$ cat config.mk
export PLATFORM = asap7
export DESIGN_NAME = control_sequencer
export DESIGN_NICKNAME = d
export VERILOG_FILES = /design/src/rtl/control_sequencer.sv
export SDC_FILE = /design/constraint.sdc
export NUM_CORES = 1
export LEC_CHECK = 0
export BUFFER_PORTS_ARGS = -buffer_cell BUFx3_ASAP7_75t_R
export CORE_UTILIZATION = 47
export CORNER = BC
export CTS_BUF_LIST = BUFx16f_ASAP7_75t_R
export DETAILED_ROUTE_END_ITERATION = 12
export HOLD_SLACK_MARGIN = 5.0
export PLACE_DENSITY = 0.85
export SLEW_MARGIN = 40
export SYNTH_ARGS = -nofsm -noshare
export SYNTH_HDL_FRONTEND = slang
export SYNTH_SLANG_ARGS = --single-unit
$ cat constraint.sdc
# times in ps, capacitances in fF
create_clock -name clock -period 435 [get_ports clock]
set_clock_uncertainty 10 [all_clocks]
set_input_delay 43.5 -clock clock [delete_from_list [all_inputs] [get_ports clock]]
set_output_delay 43.5 -clock clock [all_outputs]
set_load 0.5 [all_outputs]
$ cat src/rtl/control_sequencer.sv
// Hardwired T-state control unit for the single-bus CPU datapath.
// Fetch T0-T2, execute T3-T5; all strobes are Moore decodes.
module control_sequencer #(
  parameter int OPW  = 5,
  parameter int ALUW = 4
) (
  input  logic            clock,
  input  logic            clear,
  input  logic [31:0]     ir,
  input  logic            mem_rdy,
  input  logic            stop,
  output logic            PCout,
  output logic            Zlowout,
  output logic            MDRout,
  output logic            Rout,
  output logic            MARin,
  output logic            PCin,
  output logic            MDRin,
  output logic            IRin,
  output logic            Yin,
  output logic            Zin,
  output logic            Rin,
  output logic            Gra,
  output logic            Grb,
  output logic            Grc,
  output logic            IncPC,
  output logic            Read,
  output logic [ALUW-1:0] alu_op,
  output logic            run,
  output logic            illegal_op
);

  typedef enum logic [2:0] {
    RST_S, T0, T1, T2, T3, T4, T5, HALT_S
  } state_e;

  state_e          state_q, state_d;
  logic [OPW-1:0]  op_q, op_d;
  logic            pend_q, pend_d;
  logic            wait_q, wait_d;
  logic            tern, unary, is_nop, is_halt, done;
  logic [ALUW-1:0] fn;
  logic            unused_ir;

  assign unused_ir = ^ir[31-OPW:0];

  always_ff @(posedge clock or posedge clear) begin
    if (clear) begin
      state_q <= RST_S;
      op_q    <= '0;
      pend_q  <= 1'b0;
      wait_q  <= 1'b0;
    end else begin
      state_q <= state_d;
      op_q    <= op_d;
      pend_q  <= pend_d;
      wait_q  <= wait_d;
    end
  end

  always_comb begin
    tern    = 1'b0;
    unary   = 1'b0;
    is_nop  = 1'b0;
    is_halt = 1'b0;
    fn      = '0;
    case (op_q)
      OPW'(5'b00011): begin tern = 1'b1; fn = ALUW'(0); end
      OPW'(5'b00100): begin tern = 1'b1; fn = ALUW'(1); end
      OPW'(5'b00101): begin tern = 1'b1; fn = ALUW'(2); end
      OPW'(5'b00110): begin tern = 1'b1; fn = ALUW'(3); end
      OPW'(5'b00111): begin tern = 1'b1; fn = ALUW'(4); end
      OPW'(5'b01000): begin tern = 1'b1; fn = ALUW'(5); end
      OPW'(5'b01001): begin tern = 1'b1; fn = ALUW'(6); end
      OPW'(5'b01010): begin tern = 1'b1; fn = ALUW'(7); end
      OPW'(5'b10000): begin unary = 1'b1; fn = ALUW'(8); end
      OPW'(5'b10001): begin unary = 1'b1; fn = ALUW'(9); end
      OPW'(5'b11010): is_nop = 1'b1;
      OPW'(5'b11011): is_halt = 1'b1;
      default: ;
    endcase
  end

  always_comb begin
    state_d    = state_q;
    op_d       = op_q;
    pend_d     = pend_q | stop;
    wait_d     = 1'b0;
    done       = 1'b0;
    PCout      = 1'b0;
    Zlowout    = 1'b0;
    MDRout     = 1'b0;
    Rout       = 1'b0;
    MARin      = 1'b0;
    PCin       = 1'b0;
    MDRin      = 1'b0;
    IRin       = 1'b0;
    Yin        = 1'b0;
    Zin        = 1'b0;
    Rin        = 1'b0;
    Gra        = 1'b0;
    Grb        = 1'b0;
    Grc        = 1'b0;
    IncPC      = 1'b0;
    Read       = 1'b0;
    alu_op     = '0;
    illegal_op = 1'b0;
    run        = (state_q != RST_S) && (state_q != HALT_S);
    unique case (state_q)
      RST_S: state_d = T0;
      T0: begin
        PCout   = 1'b1;
        MARin   = 1'b1;
        IncPC   = 1'b1;
        Zin     = 1'b1;
        state_d = T1;
      end
      T1: begin
        // wait_q marks a stalled T1 so PC only loads once per fetch
        Zlowout = 1'b1;
        PCin    = ~wait_q;
        Read    = 1'b1;
        MDRin   = 1'b1;
        if (mem_rdy) state_d = T2;
        else         wait_d  = 1'b1;
      end
      T2: begin
        MDRout  = 1'b1;
        IRin    = 1'b1;
        op_d    = ir[31 -: OPW];
        state_d = T3;
      end
      T3: begin
        if (tern) begin
          Grb     = 1'b1;
          Rout    = 1'b1;
          Yin     = 1'b1;
          state_d = T4;
        end else if (unary) begin
          Grb     = 1'b1;
          Rout    = 1'b1;
          Zin     = 1'b1;
          alu_op  = fn;
          state_d = T4;
        end else if (is_halt) begin
          state_d = HALT_S;
        end else begin
          illegal_op = ~is_nop;
          done       = 1'b1;
        end
      end
      T4: begin
        if (tern) begin
          Grc     = 1'b1;
          Rout    = 1'b1;
          Zin     = 1'b1;
          alu_op  = fn;
          state_d = T5;
        end else begin
          Zlowout = 1'b1;
          Gra     = 1'b1;
          Rin     = 1'b1;
          done    = 1'b1;
        end
      end
      T5: begin
        Zlowout = 1'b1;
        Gra     = 1'b1;
        Rin     = 1'b1;
        done    = 1'b1;
      end
      HALT_S: state_d = HALT_S;
    endcase
    if (done) state_d = pend_d ? HALT_S : T0;
  end

endmodule

Yosys cells after proc, flatten, opt, wreduce, memory -nomap -nowiden

Index checks and enable logic that the tools add are counted.

Equal/unequal tests: 23
Reductions and logical operators: 8
Bitwise logic cells: 3
Muxes and demuxes: 43

Operators with widths:

| cell                 | number |
|---|---|
| $pmux W4 S9          | 1 |
| $mux W1              | 25 |
| $mux W3              | 7 |
| $pmux W3 S7          | 1 |
| $eq A5 B3 Y1 const B | 4 |
| $eq A5 B5 Y1 const B | 4 |
| $eq A5 B4 Y1 const B | 3 |
| $eq A3 B3 Y1 const B | 4 |
| $mux W4              | 3 |
| $ne A3 B3 Y1 const B | 3 |
| $pmux W4 S2          | 1 |
| $reduce_bool A8 Y1   | 1 |
| $reduce_or A8 Y1     | 1 |
| $eq A3 B2 Y1 const B | 2 |
| $pmux W1 S2          | 3 |
| $pmux W1 S3          | 2 |
| $eq A5 B2 Y1 const B | 1 |
| $ne A5 B5 Y1 const B | 1 |
| $reduce_and A4 Y1    | 1 |
| $reduce_or A2 Y1     | 2 |
| $eq A3 B1 Y1 const B | 1 |
| $logic_not A3 Y1     | 1 |
| $reduce_bool A3 Y1   | 1 |
| $not A1 Y1           | 2 |
| 2 further kinds      | 2 |

Input port bits: 36
Word-level logic and storage cells: 81
Output and inout bits: 22
Flip-flop bits (word level): 10

Longest topological paths before layout

Gate-level depths: netlist of run 1.

Depth in word-level cells: 8
Depth in mapped cells: 7
Depth with buffers taken out: 5

Least setup slack after synthesis of run 1

Ideal clock, no wire load.

Path type: reg-to-output
Start point: register op_q[3]
End point: output Rin
Data required time: 381.5 ps
Buffers on the path: 1
Arrival time: 161.3 ps
Stages on the path, launching flop included: 7
Path slack: 220.2 ps
Cells stage by stage: DFFASRHQNx1 -> INVx1 -> XNOR2x1 -> AND2x4 -> INVx1 -> AO22x1 -> BUFx2

Longest elaborated chain between the ends: 5
Elaborated cells on any way between the ends: 12
Classes of those cells: 8 x eq/ne; 3 x mux; 1 x reduce/logical

Ends and longest elaborated chain:

| what                                 | line | text |
|---|---|---|
| start, declared                      | 38   | `logic [OPW-1:0] op_q, op_d;` |
| start signal, assigned               | 55   | `op_q <= op_d;` |
| $eq A5 B4 Y1 (tied with other cells) | 67   | `case (op_q)` |
| $reduce_or A8 Y1 (no line) (*)       | -    |  |
| $mux W1 (*)                          | 67   |  |
| $mux W1 (*)                          | -    |  |
| $pmux W1 S2 (*)                      | -    |  |
| end, declared                        | 22   | `output logic Rin,` |

Every way passes the cells marked *; elsewhere a longest branch is shown, timed or not.

Worst setup path after layout of run 1

Start point: register state_q[2]
End point: output Rout

Longest elaborated chain between the ends: 2
Elaborated cells on any way between the ends: 3
Classes of those cells: 2 x eq/ne; 1 x mux

Ends and longest elaborated chain:

| what                   | line | text |
|---|---|---|
| start, declared        | 37   | `state_e state_q, state_d;` |
| start signal, assigned | 54   | `state_q <= state_d;` |
| $eq A3 B3 Y1           | 109  | `unique case (state_q)` |
| $pmux W1 S2 (*)        | 109  |  |
| end, declared          | 15   | `output logic Rout,` |

Marked as above.

==> out/results.txt, run 1 <==
Status - completed
R2R setup slack - 247 ps
Worst-path cell chain - INVx1 > AND3x1 > AND2x2 > AO21x1 > OR2x2 > BUFx3
Grt ovf - 0
Worst skew pair latency - 27 ps
Worst relative slew slack - 78.0%
Startpoint types - register
Ratio of cells with drive above 1 in the final layout - 45.9%
Clock transition at path regs - 6 ps
Via count - 924
Power Density - 6770 mW/mm²
Number of port buffers - 30
Fin. max-slew vios - 0
Clk Tree Root Cell - BUFx16f
Setup TNS - 0 ps
Ys Warns - 1
# Max-Cap Violations - 0
Avg Vias per Cell - 5.47
Max Clock Freq - 3650 MHz
Post-route DRC - 0
Worst EP required - 382 ps
Cells after synthesis - 100
Crit Path Class - register to output port
Fin area - 16.1 µm²
Leak Pwr - 11.3 nW
R2r startpoint - op_q[3]$_DFFE_PP0P_
Chip height - 7.03 µm
Site Rows - 18
RSZ-0062 raised after global routing - no
Tcrit/Tclk final - 62.9%
Final setup violation count - 0
CTS Hold Bufs - 0
WP data arrival - 220 ps
Worst Hold Class - input port to async pin
Max Buffers Root-to-Sink - 2
Starting Density - 49.3%
Synth cell types - 27
Area grow syn2layout - 35.2%
Flops & latches, synth - 10
Final ANT Viol Nets - 0
Global-route wire length before repair - 371 µm
Core area - 24.1 µm²
Worst Tran Pin Value - 70.5 ps
Post-CTS sizing - 0
Worst-path fanout max - 12
Drt first pass iters - 2
Placed inst area - 15.1 µm²
Final Wtd Congestion - 0.459
Peak VDD IR - 3070 µV
Width of the chip - 7.03 µm
Largest stage delay, worst path - 67 ps
Drt initial violations - 46
Slowest CP cell - DFFASRHQNx1
Tot GR Track Use - 5.81%
CTS tree - done
Reg2reg path depth - 5
H-tree depth - 1
Ant diodes - 0
Syn avg cell area - 0.119 µm²
Reg-to-Reg End - state_q[2]$_DFFE_PP0P_
Number of global-route vias before repair - 881
Seq/Total Area, Yosys - 31.8%
Mapped cell area - 11.9 µm²
Die footprint - 49.5 µm²
IO Pins - 58
Minimum clock period - 274 ps
Final hold violations - 0
CTS buffer count - 3
Layout Nets - 170
Largest net degree at the start of global routing - 13
Clock Sinks - 10
Final wirelength - 220 µm
DP HPWL - 181 µm
CP endpoint kind - output port
WL/cell - 1.30 µm
Post-CTS Setup Bufs - 0
==> synthesized netlist by cell type <==
cell          n  area share, %
AOI21x1       1           0.98
XOR2x2        2            2.7
AO22x1        1            1.1
AND2x2        7            5.1
NOR2x1        2            1.5
AND3x1       13            9.5
OR3x1         1           0.73
OA211x2       2            2.0
INVx2         1           0.49
AOI22x1       2            2.4
OR3x4         1            1.1
AND4x1        1           0.86
XNOR2x1       1            1.5
NAND2x1       3            2.2
AND2x4        1            1.2
BUFx6f        2            2.4
OA21x2        7            6.0
INVx1        13            4.8
TIEHIx1       1           0.37
AND4x2        1           0.98
OA22x2        1            1.2
BUFx3         1           0.73
AO21x1       13            9.5
DFFASRHQNx1  10             32
AOI211x1      1            1.5
BUFx2         7            4.3
OR2x2         4            2.9
==> how the worst max path moves through the flow <==
| stage | startpoint | endpoint | slack (ps) | cells after the start |
|---|---|---|---|---|
| after detailed placement | state_q[2]$_DFFE_PP0P_ | Rout | 191 | 6 |
| after CTS | state_q[2]$_DFFE_PP0P_ | Rout | 161 | 6 |
| after global routing | state_q[2]$_DFFE_PP0P_ | Rout | 153 | 6 |
| after floorplan | op_q[3]$_DFFE_PP0P_ | Rin | 220 | 6 |
| after global placement | state_q[2]$_DFFE_PP0P_ | Rout | 194 | 6 |
| final | state_q[2]$_DFFE_PP0P_ | Rout | 161 | 6 |
==> registers in the layout (all words and copies together) (netlist names) <==
name and cells:
wait_q 1, state_q 3, op_q 5, pend_q 1
==> cell type report <==
cell class	instances	area [µm²]
Fill cell	138	8.03
Clock buffer	3	0.962
Multi-Input combinational cell	65	6.56
Clock inverter	1	0.0583
Tie cell	10	0.437
Inverter	14	0.627
Sequential cell	10	3.79
Tap cell	36	1.05
Timing Repair Buffer	30	2.62
==> per-stage QoR <==
stage / worst slack [ps] / utilization [%] / hold slack, ps / power (mW) / cells
CTS: 161 / 66.7 / 18.0 / 0.110 / 169
finish: 161 / 66.7 / 17.5 / 0.109 / 169
global placement: 194 / 62.5 / 38.9 / 0.0274 / 165
floorplan: 220 / - / 31.6 / 0.0251 / 109
global route: 153 / 66.7 / 18.8 / 0.112 / 169
detailed placement: 191 / 62.5 / 39.4 / 0.0275 / 165
==> worst max-delay path: cells and delay by family (launching register included) <==
kind / cells / cell delay [ps]
flops: 1 / 67
simple gates: 3 / 64
buf+inv: 2 / 45
compound gates: 1 / 15
==> per-layer routing <==
metal	routed length, µm	global-route usage (%)	vias up	share of wire (%)
M6	0	0	0	0
M2	89	12.7	466	40
M4	18	2.59	16	8.2
M3	101	10.5	58	46
M5	12	3.07	0	5.5
M7	0	0	-	0
M1	-	-	384	-
==> cells in the final DEF (no fill, tap or decap) <==
cell type,count
XNOR2x1,1
AOI211x1,1
AND2x4,1
NAND2x1,3
BUFx3,30
OA211x2,2
AND2x2,7
INVx2,2
TIEHIx1,10
AND3x1,13
AND4x2,1
NOR2x1,2
OR3x1,1
OR3x4,1
OA21x2,7
OR2x2,4
AO21x1,13
AND4x1,1
OA22x2,1
INVx1,13
AOI22x1,2
XOR2x2,2
BUFx16f,3
AOI21x1,1
DFFASRHQNx1,10
AO22x1,1
==> power breakdown <==
| group | total (mW) | switching, mW | internal [mW] |
|---|---|---|---|
| registers | 0.0233 | 0 | 0.0233 |
| clock network | 0.0819 | 0.0185 | 0.0634 |
| logic | 0.00387 | 0.00200 | 0.00186 |
==> cell families (layout without fill, tap and decap cells) <==
kind of cell           count (synthesis)  count (layout)  synth area share (%)
flip-flops                            10              10                  31.8
XOR/XNOR                               3               3                  4.16
AND/OR/NAND/NOR                       34              34                  26.2
buffers and inverters                 24              48                  12.7
other                                  1              10                 0.367
AO/OA/AOI/OAI                         28              28                  24.7
(Power assumes the default switching activity.)
==> inputs of run 2 (changes only) <==
- CORE_UTILIZATION: 47 -> 40
- PLACE_DENSITY: 0.85 -> 0.77
- clock period: 435 -> 240 ps (I/O delays scaled with it)
==> run 2 against run 1 <==
Net effect:
- setup slack worse by 150 ps
- clock-buffer cell count unchanged
- die area increased by 12%
- cell area up 5.8%
- wire length up 13%
- critical path depth is the same
- flip-flop and latch count unchanged
- combinational power grew 150%
- via count up 6.3%
- global-route usage is 0.15 points higher
- largest cell class unchanged
==> out/results.txt, run 2 (synthesis results as in run 1) <==
Most common cell after layout, fill and taps aside - BUFx3 (unchanged)
Final hold violations - 0 (unchanged)
Power Density - 11,800 mW/mm² (was 6770 mW/mm²)
Drt first pass iters - 2 (unchanged)
Worst Setup EP - Rout (unchanged)
Avg Vias per Cell - 5.40 (was 5.47)
IO Pins - 58 (unchanged)
Final wirelength - 249 µm (was 220 µm)
Post-CTS Setup Bufs - 0 (unchanged)
Max Buffers Root-to-Sink - 2 (unchanged)
Fin. max-slew vios - 0 (unchanged)
Non-filler instance count after layout - 182 (was 169)
Max reg flops - 5 (unchanged)
Layout Nets - 181 (was 170)
Dpl cells - 171 (was 165)
R2r startpoint - op_q[0]$_DFFE_PP0P_ (was op_q[3]$_DFFE_PP0P_)
Top reg by flops - op_q (unchanged)
Startpoint types - register (unchanged)
Status - completed (unchanged)
Most frequent cells in the layout - BUFx3, AO21x1, AND3x1, INVx1 (was BUFx3, INVx1, AO21x1, AND3x1)
CP endpoint kind - output port (unchanged)
Tcrit/Tclk final - 95.9%
H-tree depth - 1 (unchanged)
Setup TNS - 0 ps (unchanged)
Worst Tran Pin Value - 61.2 ps (was 70.5 ps)
Ant diodes - 0 (unchanged)
Post-route DRC - 0 (unchanged)
# Max-Cap Violations - 0 (unchanged)
Crit Path Class - register to output port (unchanged)
Grt ovf - 0 (unchanged)
Reg2reg path depth - 5 (unchanged)
Biggest regs - op_q: 5 flops, state_q: 3 flops (unchanged)
Core area - 27.7 µm² (was 24.1 µm²)
Via count - 982 (was 924)
Fin area - 17.0 µm² (was 16.1 µm²)
Worst EP required - 206 ps (was 382 ps)
Number of port buffers - 30 (unchanged)
Worst-path fanout max - 5 (was 12)
Worst skew pair latency - 27 ps (about the same)
Chip height - 7.46 µm (was 7.03 µm)
Clock Sinks - 10 (unchanged)
Number of global-route vias before repair - 967 (was 881)
CTS tree - done (unchanged)
Width of the chip - 7.46 µm (was 7.03 µm)
Starting Density - 43.0% (was 49.3%)
R2R setup slack - 59 ps (was 247 ps)
Die footprint - 55.6 µm² (was 49.5 µm²)
Reg-to-Reg End - state_q[1]$_DFFE_PP0P_ (was state_q[2]$_DFFE_PP0P_)
Tot GR Track Use - 5.96% (was 5.81%)
WP data arrival - 196 ps (was 220 ps)
Peak VDD IR - 6930 µV (was 3070 µV)
Worst Setup SP - op_q[0]$_DFFE_PP0P_ (was state_q[2]$_DFFE_PP0P_)
Worst relative slew slack - 80.9% (was 78.0%)
DP HPWL - 195 µm (was 181 µm)
Final setup violation count - 0 (unchanged)
Clk Tree Root Cell - BUFx16f (unchanged)
Area grow syn2layout - 43.1% (was 35.2%)
Max Clock Freq - 4340 MHz
Largest net degree at the start of global routing - 12 (was 13)
Drt initial violations - 18 (was 46)
Leak Pwr - 12.2 nW (was 11.3 nW)
Clock transition at path regs - 6 ps (about the same)
Final ANT Viol Nets - 0 (unchanged)
RSZ-0062 raised after global routing - no (unchanged)
Worst Hold Class - input port to async pin (unchanged)
Minimum clock period - 230 ps
CTS buffer count - 3 (unchanged)
Placed inst area - 15.5 µm² (was 15.1 µm²)
Site Rows - 19 (was 18)
WL/cell - 1.37 µm (was 1.30 µm)
Ratio of cells with drive above 1 in the final layout - 50.7% (was 45.9%)
Layout fillers - 162 (was 138)
Global-route wire length before repair - 437 µm (was 371 µm)
Final Wtd Congestion - 0.473 (was 0.459)
run 2: cell types whose count changed in the layout (fill, tap and decap cells not counted), sizes merged:
| cell | before | now |
|---|---|---|
| BUF | 33 | 44 |
run 2: what timing repair did:
item | 4_1_cts | 5_1_grt
gates resized for setup | 0 | 1
endpoints found under the setup margin | 0 | 5
hold endpoints to repair | 16 | 0
hold buffers | 7 | 0
run 2: worst max-delay path: stages, from the launching register on:
cell and delay (ps):
DFFASRHQNx1 52, OA21x2 26, XNOR2x1 23, AND2x4 19
AO21x1 18, OR2x2 17, BUFx3 12
run 2: worst min-delay path by stage:
stage | cells past startpoint | slack, ps | from | endpoint
2_1_floorplan | 1 | 12 | clear | op_q[0]$_DFFE_PP0P_
3_3_place_gp | 2 | 26 | clear | pend_q$_DFF_PP0_
3_5_place_dp | 2 | 27 | clear | pend_q$_DFF_PP0_
4_1_cts | 3 | 11 | clear | state_q[1]$_DFFE_PP0P_
5_1_grt | 3 | 12 | clear | state_q[1]$_DFFE_PP0P_
6_report | 3 | 10 | clear | state_q[1]$_DFFE_PP0P_
run 2: layout make-up:
type | count | area (µm²) | area share [%]
Tap cell | 38 | 1.11 | 6.50
Clock buffer | 3 | 0.962 | 5.65
Clock inverter | 1 | 0.0583 | 0.342
Timing Repair Buffer | 41 | 3.48 | 20.4
Tie cell | 10 | 0.437 | 2.57
Multi-Input combinational cell | 65 | 6.56 | 38.5
Inverter | 14 | 0.642 | 3.76
Sequential cell | 10 | 3.79 | 22.2
run 2: through the flow:
step,hold WS [ps],utilization [%],setup WS (ps),power [mW]
floorplan,12.1,-,44.7,0.0455
global placement,26.3,55.9,35.4,0.0497
detailed placement,26.9,55.9,33.8,0.0497
CTS,11.0,61.5,4.53,0.202
global route,11.9,61.5,3.41,0.205
finish,10.4,61.5,9.84,0.201
run 2: layer usage:
metal	track usage, %	share of wire (%)	vias to the layer above	wire length [µm]
M5	3.10	4.8	0	12
M1	-	-	405	-
M6	0	0	0	0
M4	2.97	8.8	15	22
M3	11.0	47	52	117
M2	12.3	39	510	96
M7	0	0	-	0
run 2: report_power, final:
| group | leakage, nW | switching (mW) | internal (mW) |
|---|---|---|---|
| Sequential | 1.12 | 0 | 0.0422 |
| Combinational | 10.0 | 0.00437 | 0.00526 |
| Clock | 1.01 | 0.0342 | 0.115 |
==> inputs of run 3 (changes only) <==
- RECOVER_POWER: unset -> 100
==> run 3 against run 2 <==
Net effect:
- clock-buffer cell count unchanged
- total power about the same
- flip-flop and latch count unchanged
- global-route usage is the same
- sequential power barely moved
- via count increased by 0.51%
- critical endpoint unchanged
==> out/results.txt, run 3 (synthesis results as in run 1) <==
Status - completed (unchanged)
P_int - 0.162 mW (about the same)
Worst setup margin - 9.83 ps (was 9.84 ps)
Setup WS pre-CTS - 33.8 ps (unchanged)
Sequential power share - 21.0% (about the same)
Clock transition at path regs - 6 ps (about the same)
Die footprint - 55.6 µm² (unchanged)
CP delay by family, top - flip-flops (unchanged)
Ant diodes - 0 (unchanged)
Largest net degree at the start of global routing - 12 (unchanged)
Pwr Total - 0.201 mW (about the same)
Clock power frac - 74.2% (about the same)
Tot GR Track Use - 5.96% (unchanged)
Final setup violation count - 0 (unchanged)
Post-route DRC - 0 (unchanged)
Gr busiest metal - M2 (unchanged)
Max reg flops - 5 (unchanged)
Worst-path fanout max - 5 (unchanged)
Slowest CP cell - DFFASRHQNx1 (unchanged)
Power Density - 12,000 mW/mm² (was 11,800 mW/mm²)
H-tree depth - 1 (unchanged)
M3 global-route usage - 11.0% (unchanged)
Top reg by flops - op_q (unchanged)
Max Clock Freq - 4340 MHz (about the same)
Via count - 987 (was 982)
Number of global-route vias before repair - 967 (unchanged)
WP data arrival - 196 ps (about the same)
Largest stage delay, worst path - 52 ps (about the same)
Worst skew pair latency - 27 ps (about the same)
Final Wtd Congestion - 0.473 (unchanged)
GR Layer Usage M4 - 2.97% (unchanged)
Max Buffers Root-to-Sink - 2 (unchanged)
Ratio of cells with drive above 1 in the final layout - 50.7% (unchanged)
Switching Power - 0.0385 mW (about the same)
RSZ-0062 raised after global routing - no (unchanged)
CTS tree - done (unchanged)
Worst-path cell chain - OA21x2 > XNOR2x1 > AND2x4 > AO21x1 > OR2x2 > BUFx3 (unchanged)
Worst path bufs/invs - 1 (unchanged)
Switch share - 19.2% (about the same)
Startpoint types - register (unchanged)
CP endpoint kind - output port (unchanged)
Worst Hold Class - input port to async pin (unchanged)
Gate power share - 4.7% (was 4.8%)
Leak Pwr - 11.5 nW (was 12.2 nW)
Area grow syn2layout - 40.9% (was 43.1%)
DP HPWL - 195 µm (unchanged)
Final hold violations - 0 (unchanged)
Drt initial violations - 16 (was 18)
Global-route wire length before repair - 437 µm (unchanged)
Drt first pass iters - 2 (unchanged)
Final wirelength - 249 µm (unchanged)
Clk Tree Root Cell - BUFx16f (unchanged)
Minimum clock period - 230 ps (about the same)
# Max-Cap Violations - 0 (unchanged)
CTS buffer count - 3 (unchanged)
Site Rows - 19 (unchanged)
Worst Tran Pin Value - 61.2 ps (about the same)
Most frequent cells in the layout - BUFx2, BUFx3, AO21x1, AND3x1, INVx1 (was BUFx3, AO21x1, AND3x1, INVx1)
Width of the chip - 7.46 µm (unchanged)
Worst relative slew slack - 80.9% (about the same)
Number of port buffers - 30 (unchanged)
Crit Path Class - register to output port (unchanged)
Chip height - 7.46 µm (unchanged)
Biggest regs - op_q: 5 flops, state_q: 3 flops (unchanged)
Core area - 27.7 µm² (unchanged)
Most common cell after layout, fill and taps aside - BUFx2 (was BUFx3)
IO Pins - 58 (unchanged)
WL/cell - 1.37 µm (unchanged)
GR Util M2 - 12.3% (unchanged)
Starting Density - 43.0% (unchanged)
Layout Nets - 181 (unchanged)
Peak VDD IR - 6930 µV (about the same)
Final ANT Viol Nets - 0 (unchanged)
Worst EP required - 206 ps (about the same)
Clock Sinks - 10 (unchanged)
Post-CTS Setup Bufs - 0 (unchanged)
Avg Vias per Cell - 5.42 (was 5.40)
Grt ovf - 0 (unchanged)
Fin. max-slew vios - 0 (unchanged)
Setup TNS - 0 ps (unchanged)
Tcrit/Tclk final - 95.9% (about the same)
-- run 3: cell count changes in the layout (fill, tap and decap cells not counted) --
cell,delta
BUFx3,-18
BUFx2,+18
-- run 3: cell type report --
class / count / area [µm²]
inverters: 14 / 0.642
clock inverters: 1 / 0.0583
repair buffers: 41 / 3.22
fillers: 171 / 10.9
well taps: 38 / 1.11
flip-flops and latches: 10 / 3.79
multi-input cells: 65 / 6.56
clock buffers: 3 / 0.962
tie cells: 10 / 0.437
-- run 3: final timing paths --
kind	slack, ps	start	endpoint	cells after the start
max in group asynchronous	196	clear	op_q[2]$_DFFE_PP0P_	3
max reg2reg	59	op_q[0]$_DFFE_PP0P_	state_q[1]$_DFFE_PP0P_	5
max	10	op_q[0]$_DFFE_PP0P_	Rout	6
min	11	clear	state_q[1]$_DFFE_PP0P_	3
min reg2reg	41	pend_q$_DFF_PP0_	pend_q$_DFF_PP0_	2
min in group clock	13	stop	pend_q$_DFF_PP0_	4
-- run 3: stage by stage --
stage | hold slack [ps] | cells | utilization [%] | cell area (µm²)
floorplan | 12.1 | 109 | - | 12.3
finish | 11.2 | 182 | 60.6 | 16.8
global route | 12.8 | 182 | 60.6 | 16.8
CTS | 11.0 | 182 | 61.5 | 17.0
global placement | 26.3 | 171 | 55.9 | 15.5
detailed placement | 26.9 | 171 | 55.9 | 15.5
-- run 3: layer usage --
metal	routed length (µm)	vias to the layer above	part of all wire, %
M1	-	405	-
M2	97	513	39
M3	116	54	47
M4	21	15	8.4
M5	12	0	4.8
M6	0	0	0
M7	0	-	0
-- run 3: tightest hold or removal path: stages --
cell   delay (ps)
BUFx2          10
BUFx2          12
INVx1          25
-- run 3: power by group through the flow --
| stage | clock, mW | combinational [mW] | sequential [mW] |
|---|---|---|---|
| finish | 0.149 | 0.00950 | 0.0422 |
| global route | 0.153 | 0.0101 | 0.0422 |
| CTS | 0.150 | 0.00954 | 0.0422 |
| detailed placement | 0 | 0.00698 | 0.0428 |
| global placement | 0 | 0.00695 | 0.0428 |
| floorplan | 0 | 0.00275 | 0.0428 |
-- run 3: what timing repair did --
item,CTS,global route
setup endpoints to repair,0,5
resized for setup,0,1
hold endpoints to repair,16,0
hold buffers,7,0
